**src/rtl/mvu_pkg.sv**
```systemverilog
// Shared types for the MVU job scheduler: default sizes, job descriptor and
// dispatch FSM state encoding.
package mvu_pkg;

    localparam int NMVU_DEF = 8;
    localparam int BTAG_DEF = 8;
    localparam int BMVUID   = $clog2(NMVU_DEF);

    // `wait` is a keyword, so the barrier flag is called wait_all.
    typedef struct packed {
        logic [BMVUID-1:0]   mvu;
        logic                wait_all;
        logic [BTAG_DEF-1:0] tag;
    } mvu_job_t;

    typedef enum logic [1:0] {
        SCHED_IDLE  = 2'd0,
        SCHED_CLR   = 2'd1,
        SCHED_START = 2'd2
    } sched_state_t;

endpackage

```
**src/rtl/mvu_job_fifo.sv**
```systemverilog
// Synchronous FIFO holding pending job descriptors. Flags are registered;
// empty_next exposes the emptiness that will be visible after this edge.
module mvu_job_fifo #(
    parameter int WIDTH = 12,
    parameter int DEPTH = 4
) (
    input  logic             clk,
    input  logic             rst,
    input  logic             push,
    input  logic [WIDTH-1:0] din,
    input  logic             pop,
    output logic [WIDTH-1:0] dout,
    output logic             full,
    output logic             empty,
    output logic             empty_next
);

    localparam int BPTR = $clog2(DEPTH);
    localparam logic [BPTR:0] FULL_CNT = (BPTR+1)'(DEPTH);

    logic [WIDTH-1:0] mem_r [DEPTH];
    logic [BPTR-1:0]  wr_ptr_r;
    logic [BPTR-1:0]  rd_ptr_r;
    logic [BPTR:0]    count_r;
    logic [BPTR:0]    count_s;
    logic             full_r;
    logic             empty_r;
    logic             do_push_s;
    logic             do_pop_s;

    // Accept/retire decisions and next occupancy.
    always_comb begin
        do_pop_s  = pop && !empty_r;
        do_push_s = push && (!full_r || do_pop_s);
        case ({do_push_s, do_pop_s})
            2'b10:   count_s = count_r + (BPTR+1)'(1);
            2'b01:   count_s = count_r - (BPTR+1)'(1);
            default: count_s = count_r;
        endcase
    end

    // Storage, pointers and registered flags.
    always_ff @(posedge clk) begin
        if (rst) begin
            for (int i = 0; i < DEPTH; i++) begin
                mem_r[i] <= '0;
            end
            wr_ptr_r <= '0;
            rd_ptr_r <= '0;
            count_r  <= '0;
            full_r   <= 1'b0;
            empty_r  <= 1'b1;
        end else begin
            if (do_push_s) begin
                mem_r[wr_ptr_r] <= din;
                wr_ptr_r        <= wr_ptr_r + BPTR'(1);
            end
            if (do_pop_s) begin
                rd_ptr_r <= rd_ptr_r + BPTR'(1);
            end
            count_r <= count_s;
            full_r  <= (count_s == FULL_CNT);
            empty_r <= (count_s == '0);
        end
    end

    assign dout       = mem_r[rd_ptr_r];
    assign full       = full_r;
    assign empty      = empty_r;
    assign empty_next = (count_s == '0);

endmodule

```
**src/rtl/mvu_job_sched.sv**
```systemverilog
// MVU job scheduler: queues host jobs, dispatches clear+start pulses in order,
// tracks per-MVU busy/pending state and reports completions lowest index first.
module mvu_job_sched
    import mvu_pkg::*;
#(
    parameter int NMVU   = NMVU_DEF,
    parameter int QDEPTH = 4,
    parameter int BTAG   = BTAG_DEF
) (
    input  logic                    clk,
    input  logic                    rst,
    input  logic                    job_valid,
    output logic                    job_ready,
    input  logic [$clog2(NMVU)-1:0] job_mvu,
    input  logic [BTAG-1:0]         job_tag,
    input  logic                    job_wait,
    output logic [NMVU-1:0]         clr,
    output logic [NMVU-1:0]         start,
    input  logic [NMVU-1:0]         done,
    output logic [NMVU-1:0]         busy,
    output logic                    cpl_valid,
    output logic [$clog2(NMVU)-1:0] cpl_mvu,
    output logic [BTAG-1:0]         cpl_tag,
    output logic                    idle,
    output logic                    err_spurious
);

    localparam int BMVU = $clog2(NMVU);

    typedef struct packed {
        logic [BMVU-1:0] mvu;
        logic            wait_all;
        logic [BTAG-1:0] tag;
    } job_t;

    localparam int BJOB = $bits(job_t);

    function automatic logic [NMVU-1:0] onehot(input logic [BMVU-1:0] idx);
        logic [NMVU-1:0] v;
        v      = '0;
        v[idx] = 1'b1;
        return v;
    endfunction

    job_t             job_in_s;
    job_t             head_s;
    logic [BJOB-1:0]  head_bits_s;
    logic             fifo_full_s;
    logic             fifo_empty_s;
    logic             fifo_empty_next_s;
    logic             push_s;
    logic             pop_s;
    logic             eligible_s;

    sched_state_t     state_r;
    sched_state_t     state_n;
    logic [BMVU-1:0]  cur_mvu_r;
    logic [BTAG-1:0]  cur_tag_r;
    logic [BTAG-1:0]  tag_r [NMVU];

    logic [NMVU-1:0]  clr_r;
    logic [NMVU-1:0]  start_r;
    logic [NMVU-1:0]  busy_r;
    logic [NMVU-1:0]  pend_r;
    logic [NMVU-1:0]  rel_r;
    logic             cpl_valid_r;
    logic [BMVU-1:0]  cpl_mvu_r;
    logic [BTAG-1:0]  cpl_tag_r;
    logic             idle_r;
    logic             err_r;

    logic [NMVU-1:0]  clr_n;
    logic [NMVU-1:0]  start_n;
    logic [NMVU-1:0]  set_s;
    logic [NMVU-1:0]  done_ok_s;
    logic [NMVU-1:0]  pend_eff_s;
    logic [NMVU-1:0]  sel_mask_s;
    logic [NMVU-1:0]  pend_n;
    logic [NMVU-1:0]  busy_n;
    logic [BMVU-1:0]  sel_idx_s;
    logic             sel_valid_s;
    logic             spur_s;
    logic             idle_n;

    assign job_in_s = '{mvu: job_mvu, wait_all: job_wait, tag: job_tag};
    assign head_s   = job_t'(head_bits_s);
    assign push_s   = job_valid && !fifo_full_s;

    mvu_job_fifo #(
        .WIDTH (BJOB),
        .DEPTH (QDEPTH)
    ) u_fifo (
        .clk        (clk),
        .rst        (rst),
        .push       (push_s),
        .din        (job_in_s),
        .pop        (pop_s),
        .dout       (head_bits_s),
        .full       (fifo_full_s),
        .empty      (fifo_empty_s),
        .empty_next (fifo_empty_next_s)
    );

    // Dispatch FSM: eligibility of the queue head and next-cycle pulses.
    always_comb begin
        state_n    = state_r;
        pop_s      = 1'b0;
        clr_n      = '0;
        start_n    = '0;
        set_s      = '0;
        eligible_s = 1'b0;
        if (!fifo_empty_s && !busy_r[head_s.mvu]) begin
            eligible_s = !head_s.wait_all || (!(|busy_r) && !(|pend_r));
        end else begin
            eligible_s = 1'b0;
        end
        case (state_r)
            SCHED_IDLE: begin
                if (eligible_s) begin
                    pop_s   = 1'b1;
                    clr_n   = onehot(head_s.mvu);
                    state_n = SCHED_CLR;
                end else begin
                    state_n = SCHED_IDLE;
                end
            end
            SCHED_CLR: begin
                start_n = onehot(cur_mvu_r);
                set_s   = onehot(cur_mvu_r);
                state_n = SCHED_START;
            end
            SCHED_START: state_n = SCHED_IDLE;
            default:     state_n = SCHED_IDLE;
        endcase
    end

    // Completion intake and lowest-index report selection. A done during the
    // report cycle of the same MVU is treated as spurious, like any other
    // done without an outstanding job; busy drops one cycle after the report.
    always_comb begin
        done_ok_s   = done & busy_r & ~pend_r & ~rel_r;
        spur_s      = |(done & ~done_ok_s);
        pend_eff_s  = pend_r | done_ok_s;
        sel_valid_s = |pend_eff_s;
        sel_idx_s   = '0;
        for (int i = NMVU - 1; i >= 0; i--) begin
            sel_idx_s = pend_eff_s[i] ? BMVU'(i) : sel_idx_s;
        end
        sel_mask_s = sel_valid_s ? onehot(sel_idx_s) : '0;
        pend_n     = pend_eff_s & ~sel_mask_s;
        busy_n     = (busy_r & ~rel_r) | set_s;
        idle_n     = fifo_empty_next_s && (state_n == SCHED_IDLE) &&
                     !(|busy_n) && !(|pend_n);
    end

    // State, tracking and registered outputs.
    always_ff @(posedge clk) begin
        if (rst) begin
            state_r     <= SCHED_IDLE;
            cur_mvu_r   <= '0;
            cur_tag_r   <= '0;
            for (int i = 0; i < NMVU; i++) begin
                tag_r[i] <= '0;
            end
            clr_r       <= '0;
            start_r     <= '0;
            busy_r      <= '0;
            pend_r      <= '0;
            rel_r       <= '0;
            cpl_valid_r <= 1'b0;
            cpl_mvu_r   <= '0;
            cpl_tag_r   <= '0;
            idle_r      <= 1'b1;
            err_r       <= 1'b0;
        end else begin
            state_r <= state_n;
            if (pop_s) begin
                cur_mvu_r <= head_s.mvu;
                cur_tag_r <= head_s.tag;
            end
            if (state_r == SCHED_CLR) begin
                tag_r[cur_mvu_r] <= cur_tag_r;
            end
            clr_r       <= clr_n;
            start_r     <= start_n;
            busy_r      <= busy_n;
            pend_r      <= pend_n;
            rel_r       <= sel_mask_s;
            cpl_valid_r <= sel_valid_s;
            if (sel_valid_s) begin
                cpl_mvu_r <= sel_idx_s;
                cpl_tag_r <= tag_r[sel_idx_s];
            end
            idle_r <= idle_n;
            err_r  <= err_r | spur_s;
        end
    end

    assign job_ready    = !fifo_full_s;
    assign clr          = clr_r;
    assign start        = start_r;
    assign busy         = busy_r;
    assign cpl_valid    = cpl_valid_r;
    assign cpl_mvu      = cpl_mvu_r;
    assign cpl_tag      = cpl_tag_r;
    assign idle         = idle_r;
    assign err_spurious = err_r;

endmodule

```
**config.mk**
```make
export PLATFORM = ihp-sg13g2
export DESIGN_NAME = mvu_job_sched
export DESIGN_NICKNAME = d
export VERILOG_FILES = /design/src/rtl/mvu_pkg.sv /design/src/rtl/mvu_job_fifo.sv /design/src/rtl/mvu_job_sched.sv
export SDC_FILE = /design/constraint.sdc
export NUM_CORES = 1
export LEC_CHECK = 0
export ABC_AREA = 1
export BUFFER_PORTS_ARGS = -buffer_cell sg13g2_buf_2
export CAP_MARGIN = 20
export CORE_MARGIN = 30
export CORE_UTILIZATION = 25
export CTS_CLUSTER_SIZE = 6
export DETAILED_ROUTE_END_ITERATION = 8
export GPL_TIMING_DRIVEN = 1
export HOLD_SLACK_MARGIN = 0.05
export MAX_ROUTING_LAYER = Metal4
export PLACE_DENSITY = 0.46
export SLEW_MARGIN = 40
export SYNTH_ARGS = -nofsm -noshare
export SYNTH_HDL_FRONTEND = slang
export SYNTH_SLANG_ARGS = --single-unit
```
**constraint.sdc**
```tcl
create_clock -name clk -period 2.2 [get_ports clk]
set_input_delay 0.33 -clock clk [delete_from_list [all_inputs] [get_ports clk]]
set_output_delay 0.33 -clock clk [all_outputs]
set_load 0.05 [all_outputs]
```
==> impl_metrics.py, run 1 <==
metrics = {
    "sta": {
        "tns_ns": 0,
        "fmax_mhz": 518,
        "fin_crit_ns": 1.93,
        "rsz0062_at_grt": "no",
        "min_period_over_period": 0.878,
        "setup_violations": 0,
        "tightest_slew_ns": 0.534,
        "drv_slew": 0,
        "drv_fanout": 1,
        "finalHoldViolations": 0,
        "finalClockSkew_ns": 0.00762,
        "slew_headroom": 0.787,
    },
    "synthesis": {
        "synth_most_common_cell": "dfrbpq_1",
        "yosysUniqueCellTypes": 35,
        "synth_area_leaders": "dfrbpq_1 (58%), o21ai_1 (8.4%), nand2_1 (7.5%)",
        "avgSynthCellArea_um2": 16.4,
        "synth-main-ff-cell": "dfrbpq_1",
        "syn_area_um2": 16000,
        "yosys_register_bits": 189,
        "ys_warn_count": 1,
        "synth_top_area_frac": 0.578,
        "syn_inst": 976,
        "synth_commonest_cells": "dfrbpq_1 (189), nand2_1 (165), o21ai_1 (148), inv_1 (115), nor2_1 (85)",
        "synth.largest_area_cell": "dfrbpq_1",
        "yosysSeqAreaShare": 0.578,
    },
    "floorplan": {
        "core-area_um2": 63000,
        "die_x_um": 313,
        "rows": 66,
        "initial_core_util": 0.254,
        "die_y_um": 313,
        "die_area_um2": 98000,
        "well_tap_count": 0,
        "ios": 62,
    },
    "global_routing": {
        "grt_usage": 0.0647,
        "overflow": 0,
        "grt_max_degree": 17,
        "grt_pass1_wl_um": 52300,
        "antenna_found_initial": 0,
        "grt_pass1_vias": 7302,
    },
    "placed_design": {
        "hpwl_um": 27300,
        "portBuffers": 61,
        "place.gp.congestion": 0.604,
    },
    "min_path": {
        "hold_path_depth": 3,
        "holdCritPathClass": "input port to flip-flop",
    },
    "clock_tree": {
        "cts_setup_buffers": 0,
        "insertion_delay_ns": 0.38,
        "cts_made_buffers": 49,
        "cts_tree": "done",
        "cts-hold-fix-buffers": 0,
        "cts_max_path_buffers": 3,
        "cts_resized": 0,
        "clk_pin_slew_ns": 0.03,
        "clockRootBuffer": "buf_8",
        "clock-sinks": 189,
        "htreeDepth": 5,
    },
    "power": {
        "p_leak_nw": 2800,
        "power.density_nw_per_um2": 533,
        "vdd_ir_drop_max_v": 0.0197,
        "power.total_mw": 10.4,
    },
    "final_layout": {
        "fillCellCount": 4220,
        "syn2layout_area_growth_pct": 21.3,
        "multi_input_area_um2": 5550,
        "regArea_um2": 9260,
        "drive_gt1_frac": 0.122,
        "antenna_cells": 0,
        "nets": 1311,
    },
    "routing": {
        "dr.pass1.iters": 4,
        "totalWireLength_um": 34800,
        "drcViolationCount": 0,
        "wire_per_inst_um": 27.0,
        "routed_via_density": 5.42,
        "num_vias": 6988,
        "final_antenna_net_count": 0,
        "drt-initial-drc-count": 249,
    },
    "status": {
        "violations": "max-fanout violations",
        "status": "finished, violations left",
    },
    "critical_path": {
        "required_ns": 2.45,
        "max_stage_delay_ns": 0.20,
        "crit_fanout": 5,
        "cp.arrival_ns": 2.18,
        "cp_slowest_cell": "dfrbpq_1",
        "crit_type": "flip-flop to flip-flop",
        "endpoint_kind": "flip-flop",
        "path_cells": "inv_1 > nor2_1 > a21oi_1 > nand2_1 > a21oi_1 > o21ai_1 > nand2_1 > nand2_1 > buf_1 > nand2_2 > buf_1 > a21oi_1 > nand3_1 > nor3_1 > nand3_1 > nand2_1",
        "crit_top_cell": "nand2_1",
        "worstRegToRegCells": 16,
        "start_kind": "flip-flop",
    },
    "run": {
        "cap_violations": 0,
    },
}
## kinds of logic after synthesis
| family | synth area share |
|---|---|
| other | 0.000453 |
| flip-flops | 0.578 |
| buffers and inverters | 0.0749 |
| multiplexers | 0.0227 |
| AO/OA/AOI/OAI | 0.135 |
| AND/OR/NAND/NOR | 0.187 |
| XOR/XNOR | 0.00181 |
## final timing paths
| check | start | end | slack [ns] |
|---|---|---|---|
| max | busy[6] | idle | 0.27 |
| min | job_mvu[0] | u_fifo.mem_r[0][9] | 0.17 |
| max reg2reg | busy[6] | idle | 0.27 |
| min reg2reg | u_fifo.mem_r[0][1] | u_fifo.mem_r[0][1] | 0.29 |
## per-stage QoR
step	worst slack [ns]	hold WS (ns)	cells	cell area [um^2]	util
floorplan	0.606	0.266	1164	17400	-
global placement	0.210	0.277	1237	17900	0.284
detailed placement	0.253	0.281	1237	17900	0.284
CTS	0.240	0.143	1289	19400	0.308
global route	0.0352	0.137	1289	19400	0.308
finish	0.268	0.174	1289	19400	0.308
## per-layer routing
metal	routed length, um	vias up	track usage
Metal2	18800	3146	0.114
Metal5	0	-	-
Metal4	498	0	0
Metal3	15500	58	0.0769
Metal1	-	3784	-
## layout make-up
class	count	share of cell area
clock buffers	49	0.0774
clock inverters	3	0.000840
tie cells	189	0.0706
multi-input cells	620	0.286
flip-flops and latches	189	0.477
inverters	125	0.0385
repair buffers	114	0.0505
## sequential cells by signal, summed over array words and instances (netlist names), 2 cells and up, named ones only
| name | cells |
|---|---|
| tag_r | 64 |
| u_fifo.mem_r | 48 |
| busy | 8 |
| clr | 8 |
| cpl_tag | 8 |
| cur_tag_r | 8 |
| rel_r | 8 |
| start | 8 |
| pend_r | 7 |
| cpl_mvu | 3 |
| cur_mvu_r | 3 |
| u_fifo.count_r | 3 |
| state_r | 2 |
| u_fifo.rd_ptr_r | 2 |
| u_fifo.wr_ptr_r | 2 |
## worst max-delay path, delay by kind of cell, from the launching register on
| family | cells | cell delay [ns] |
|---|---|---|
| buffers and inverters | 3 | 0.40 |
| and+or+nand+nor | 9 | 0.80 |
| AOI/OAI and AO/OA | 4 | 0.38 |
| DFF | 1 | 0.20 |
## power by group
part	switching, mW	total [mW]	internal [mW]
combinational	1.13	1.69	0.561
clock	1.07	3.24	2.16
sequential	0.252	5.43	5.18
## layout by cell type (no fill, tap or decap), types with 13 or more instances in the layout
master and n:
buf_1 45, nand3_1 24, inv_1 118, nand2_2 18
nor2_1 85, a22oi_1 18, buf_8 35, buf_2 67
buf_16 16, nand2b_1 13, nand2_1 165, tiehi 189
nor3_1 19, a21oi_1 51, nor2b_1 17, dfrbpq_1 189
mux2_1 20, o21ai_1 148
Note: power is estimated with default switching activity, not from simulation.
==> run 2: changes to the inputs <==
REMOVE_ABC_BUFFERS = 1   (was not set)
==> impl_metrics.py, run 2 (synthesis gave the netlist of run 1 again) <==
metrics = {
    "status": {
        "status": "finished, violations left",
        "violations": "max-fanout violations",
    },
    "critical_path": {
        "reg2reg_to": "cpl_tag[6]",
        "start_kind": "flip-flop",
        "critical_path.startpoint": "busy[7]",
        "critPathCapture": "cpl_tag[6]",
        "max_stage_delay_ns": 0.23,
        "r2r_slack_ns": 0.13,
        "cp_slowest_cell": "dfrbpq_1",
        "path_cells": "nand2_1 > o21ai_1 > nand2_1 > a21oi_1 > o21ai_1 > nand2_1 > nand2_1 > buf_2 > buf_1 > buf_1 > o21ai_1 > nand3_1 > nor4_1 > nor2_1",
        "cp_top_family": "simple AND/OR/NAND/NOR gates",
        "required_ns": 2.46,
        "crit_fanout": 7,
        "r2r_start": "busy[7]",
        "crit_top_cell": "nand2_1",
        "crit_type": "flip-flop to flip-flop",
        "cp.arrival_ns": 2.32,
        "cp.buffers_inverters": 3,
        "worstRegToRegCells": 14,
        "endpoint_kind": "flip-flop",
        "cp.depth": 14,
    },
    "placed_design": {
        "dp_cells": 1231,
        "place_area_um2": 17800,
        "place.gp.congestion": 0.606,
        "portBuffers": 61,
        "hpwl_um": 27300,
    },
    "sta": {
        "slew_headroom": 0.814,
        "rsz0062_at_grt": "yes",
        "fin_crit_ns": 2.07,
        "finalClockSkew_ns": 0.00605,
        "fmax_mhz": 484,
        "min_period_over_period": 0.939,
        "finalHoldViolations": 0,
        "drv_slew": 0,
        "setup_violations": 0,
        "tightest_slew_ns": 0.467,
        "drv_fanout": 1,
    },
    "floorplan": {
        "die_area_um2": 98000,
        "well_tap_count": 0,
        "ios": 62,
        "die_y_um": 313,
        "die_x_um": 313,
        "rows": 66,
        "initial_core_util": 0.254,
        "core-area_um2": 63000,
    },
    "power": {
        "p_leak_nw": 2790,
        "p_clk_frac": 0.314,
        "p_seq_frac": 0.524,
        "vdd_ir_drop_max_v": 0.00876,
        "combPwrFrac": 0.162,
        "intPower_mw": 7.88,
        "power.total_mw": 10.4,
        "p_sw_frac": 0.239,
        "power.density_nw_per_um2": 535,
        "power_switching_mw": 2.47,
    },
    "routing": {
        "metal2_length_um": 18800,
        "final_antenna_net_count": 0,
        "drt-initial-drc-count": 262,
        "dr.pass1.iters": 4,
        "metal3_length_um": 15300,
        "wire_per_inst_um": 27.0,
        "drcViolationCount": 0,
        "num_vias": 6892,
        "routed_via_density": 5.37,
        "totalWireLength_um": 34600,
        "wl_metal4_um": 483,
    },
    "final_layout": {
        "drive_gt1_frac": 0.121,
        "layout_common_cells": "dfrbpq_1 (189), tiehi (189), nand2_1 (165), o21ai_1 (148), inv_1 (118)",
        "antenna_cells": 0,
        "fin_cells": 1284,
        "multi_input_area_um2": 5560,
        "fin_area_um2": 19400,
        "largest_register": "tag_r",
        "fillCellCount": 4280,
        "largest_register_ffs": 64,
        "regArea_um2": 9260,
        "nets": 1306,
        "syn2layout_area_growth_pct": 20.9,
        "reg_top3": "tag_r: 64 flops, u_fifo.mem_r: 48 flops",
        "fin_util": 0.307,
    },
    "clock_tree": {
        "clk_pin_slew_ns": 0.03,
        "cts_max_path_buffers": 3,
        "insertion_delay_ns": 0.38,
        "cts_made_buffers": 49,
        "cts_tree": "done",
        "clockRootBuffer": "buf_8",
        "clock-sinks": 189,
        "htreeDepth": 5,
    },
    "min_path": {
        "holdCritPathClass": "input port to flip-flop",
        "hold_path_depth": 3,
    },
    "global_routing": {
        "antenna_found_initial": 0,
        "grt_usage": 0.0654,
        "overflow": 0,
        "grt_max_degree": 17,
        "grt_pass1_wl_um": 53100,
        "grt_pass1_vias": 7554,
    },
    "run": {
        "cap_violations": 0,
    },
}
-- run 2: cell types whose count changed in the layout (fill, tap and decap cells not counted) --
cell / delta
buf_1: -2
buf_8: -2
nor3_2: +1
buf_2: -1
nor3_1: -1
-- run 2: area by class of cell --
| class | count | share of cell area |
|---|---|---|
| Clock buffer | 49 | 0.0777 |
| Sequential cell | 189 | 0.478 |
| Tie cell | 189 | 0.0708 |
| Inverter | 125 | 0.0386 |
| Clock inverter | 3 | 0.000843 |
| Multi-Input combinational cell | 620 | 0.287 |
| Timing Repair Buffer | 109 | 0.0470 |
-- run 2: power by group through the flow --
stage / Combinational, mW / Clock, mW / Sequential [mW]
after detailed placement: 1.70 / 0 / 5.48
after global routing: 1.89 / 3.47 / 5.47
after CTS: 1.71 / 3.33 / 5.44
after global placement: 1.70 / 0 / 5.49
final: 1.68 / 3.25 / 5.43
after floorplan: 0.961 / 0 / 5.57
-- run 2: metal layers --
| layer | GRT usage | vias to the layer above | share of wire |
|---|---|---|---|
| Metal2 | 0.116 | 3059 | 0.54 |
| Metal1 | - | 3772 | - |
| Metal3 | 0.0770 | 61 | 0.44 |
| Metal5 | - | - | 0 |
| Metal4 | 0 | 0 | 0.014 |
-- run 2: metrics by stage --
step           setup slack (ns)  TNS [ns]  hold WS (ns)
5_1_grt                 -0.0274   -0.0274         0.132
3_5_place_dp              0.173         0         0.282
2_1_floorplan             0.249         0         0.266
4_1_cts                   0.163         0         0.137
3_3_place_gp              0.180         0         0.278
6_report                  0.135         0         0.173
-- run 2: how the worst min path moves through the flow --
stage / start / endpoint / slack, ns
after floorplan: u_fifo.mem_r[0][0] / u_fifo.mem_r[0][0] / 0.27
after global placement: u_fifo.mem_r[0][7] / u_fifo.mem_r[0][7] / 0.28
after detailed placement: u_fifo.mem_r[0][1] / u_fifo.mem_r[0][1] / 0.28
after CTS: job_tag[0] / u_fifo.mem_r[0][0] / 0.14
after global routing: job_tag[6] / u_fifo.mem_r[0][6] / 0.13
final: job_tag[5] / u_fifo.mem_r[0][5] / 0.17
-- run 2: tightest hold or removal path, cell delays in order --
cell,delay [ns]
buf_2,0.06
inv_1,0.06
o21ai_1,0.07
-- run 2: timing repair --
item                       CTS  global route
setup endpoints to repair    0             2
setup buffers                0             1
hold buffers                 0             0
gates resized for setup      0             1
==> run 3: changes to the inputs <==
BUFFER_PORTS_ARGS = -buffer_cell sg13g2_buf_1   (was -buffer_cell sg13g2_buf_2)
==> impl_metrics.py, run 3 (synthesis gave the netlist of run 1 again) <==
metrics = {
    "status": {
        "status": "finished, violations left",
        "violations": "max-fanout violations",
    },
    "routing": {
        "routed_via_density": 5.42,
        "metal2_length_um": 18800,
        "num_vias": 6959,
        "drt-initial-drc-count": 249,
        "metal3_length_um": 15400,
        "wl_metal4_um": 292,
        "final_antenna_net_count": 0,
        "wire_per_inst_um": 26.9,
        "dr.pass1.iters": 4,
        "totalWireLength_um": 34500,
        "drcViolationCount": 0,
    },
    "global_routing": {
        "grt.busiest_layer": "Metal2",
        "use_metal4": 0.0000434,
        "grt_util_metal2": 0.114,
        "overflow": 0,
        "grt_pass1_vias": 7518,
        "metal3_usage": 0.0762,
        "grt_max_degree": 17,
        "grt_usage": 0.0644,
        "grt_pass1_wl_um": 52500,
        "antenna_found_initial": 0,
    },
    "run": {
        "cap_violations": 0,
    },
    "placed_design": {
        "hpwl_um": 27000,
        "portBuffers": 61,
        "place.gp.congestion": 0.605,
    },
    "final_layout": {
        "reg_top3": "tag_r: 64 flops, u_fifo.mem_r: 48 flops",
        "syn2layout_area_growth_pct": 20.6,
        "nets": 1305,
        "largest_register_ffs": 64,
        "fillCellCount": 4275,
        "layout_common_cells": "dfrbpq_1 (189), tiehi (189), nand2_1 (165), o21ai_1 (148), inv_1 (118)",
        "antenna_cells": 0,
        "drive_gt1_frac": 0.0756,
        "fin_util": 0.306,
        "largest_register": "tag_r",
    },
    "sta": {
        "fmax_mhz": 513,
        "finalHoldViolations": 0,
        "rsz0062_at_grt": "no",
        "slew_headroom": 0.778,
        "drv_slew": 0,
        "drv_fanout": 1,
        "tns_ns": 0,
        "tightest_slew_ns": 0.558,
        "min_period_over_period": 0.886,
        "setup_violations": 0,
        "fin_crit_ns": 1.95,
        "finalClockSkew_ns": 0.00896,
    },
    "power": {
        "power_switching_mw": 2.50,
        "p_leak_nw": 2790,
        "power.total_mw": 10.4,
        "p_clk_frac": 0.313,
        "combPwrFrac": 0.164,
        "p_seq_frac": 0.523,
        "p_sw_frac": 0.241,
        "power.density_nw_per_um2": 538,
        "vdd_ir_drop_max_v": 0.00684,
        "intPower_mw": 7.88,
    },
    "clock_tree": {
        "htreeDepth": 5,
        "clockRootBuffer": "buf_8",
        "clk_pin_slew_ns": 0.03,
        "cts_max_path_buffers": 3,
        "cts_made_buffers": 49,
        "insertion_delay_ns": 0.38,
        "cts_tree": "done",
        "clock-sinks": 189,
    },
    "critical_path": {
        "crit_type": "flip-flop to flip-flop",
        "worstRegToRegCells": 16,
        "start_kind": "flip-flop",
        "endpoint_kind": "flip-flop",
        "cp_slowest_cell": "dfrbpq_1",
        "cp.arrival_ns": 2.21,
        "crit_fanout": 8,
        "required_ns": 2.46,
        "max_stage_delay_ns": 0.21,
        "path_cells": "inv_1 > nor2_1 > a21oi_1 > nand2_1 > a21oi_1 > o21ai_1 > nand2_1 > nand2_1 > buf_2 > buf_2 > buf_1 > a21oi_1 > o21ai_1 > nand3_1 > nor3_1 > nor2_1",
    },
    "floorplan": {
        "core-area_um2": 63000,
        "rows": 66,
        "ios": 62,
        "die_x_um": 313,
        "well_tap_count": 0,
        "initial_core_util": 0.254,
        "die_area_um2": 98000,
        "die_y_um": 313,
    },
    "min_path": {
        "hold_path_depth": 3,
        "holdCritPathClass": "input port to flip-flop",
    },
}
-- run 3: changes by cell type in the layout (fill, tap and decap cells not counted), sizes merged --
cell | previous run | this run
buf | 158 | 157
-- run 3: layer usage --
layer   share of wire  vias up
Metal1              -     3760
Metal2           0.54     3128
Metal3           0.45       71
Metal4         0.0085        0
Metal5              0        -
-- run 3: repair_timing --
item | in CTS | in global routing
hold buffers | 0 | 0
setup buffers | 0 | 2
endpoints found under the setup margin | 0 | 4
gates resized for setup | 0 | 2
-- run 3: worst paths after layout --
check                     startpoint                  to  slack (ns)
setup reg to reg             busy[6]          cpl_tag[5]        0.25
setup / recovery             busy[6]          cpl_tag[5]        0.25
hold reg to reg   u_fifo.mem_r[0][1]  u_fifo.mem_r[0][1]        0.29
hold / removal            job_tag[5]  u_fifo.mem_r[0][5]        0.16
-- run 3: cell type report --
cell class / count / area (um^2) / area share
flip-flops and latches: 189 / 9260 / 0.480
tie cells: 189 / 1370 / 0.0711
clock inverters: 3 / 16.3 / 0.000846
clock buffers: 49 / 1500 / 0.0779
inverters: 125 / 748 / 0.0387
repair buffers: 108 / 847 / 0.0439
multi-input cells: 620 / 5560 / 0.288
-- run 3: power groups by stage --
stage	Clock (mW)	Combinational, mW	Sequential, mW
global route	3.44	1.91	5.48
CTS	3.30	1.72	5.45
global placement	0	1.71	5.50
floorplan	0	0.961	5.57
finish	3.25	1.70	5.43
detailed placement	0	1.72	5.49
-- run 3: stage by stage --
| step | instance area, um^2 | worst slack [ns] | hold slack [ns] | instances |
|---|---|---|---|---|
| after floorplan | 16900 | 0.249 | 0.266 | 1123 |
| after global placement | 17800 | 0.212 | 0.277 | 1229 |
| after detailed placement | 17800 | 0.197 | 0.280 | 1229 |
| after CTS | 19300 | 0.212 | 0.135 | 1281 |
| after global routing | 19300 | 0.0222 | 0.133 | 1283 |
| final | 19300 | 0.251 | 0.163 | 1283 |
-- run 3: critical path, delay by kind of cell (launching register included) --
kind / cells / cell delay (ns)
flops: 1 / 0.21
compound gates: 5 / 0.45
buf+inv: 4 / 0.60
simple gates: 7 / 0.57
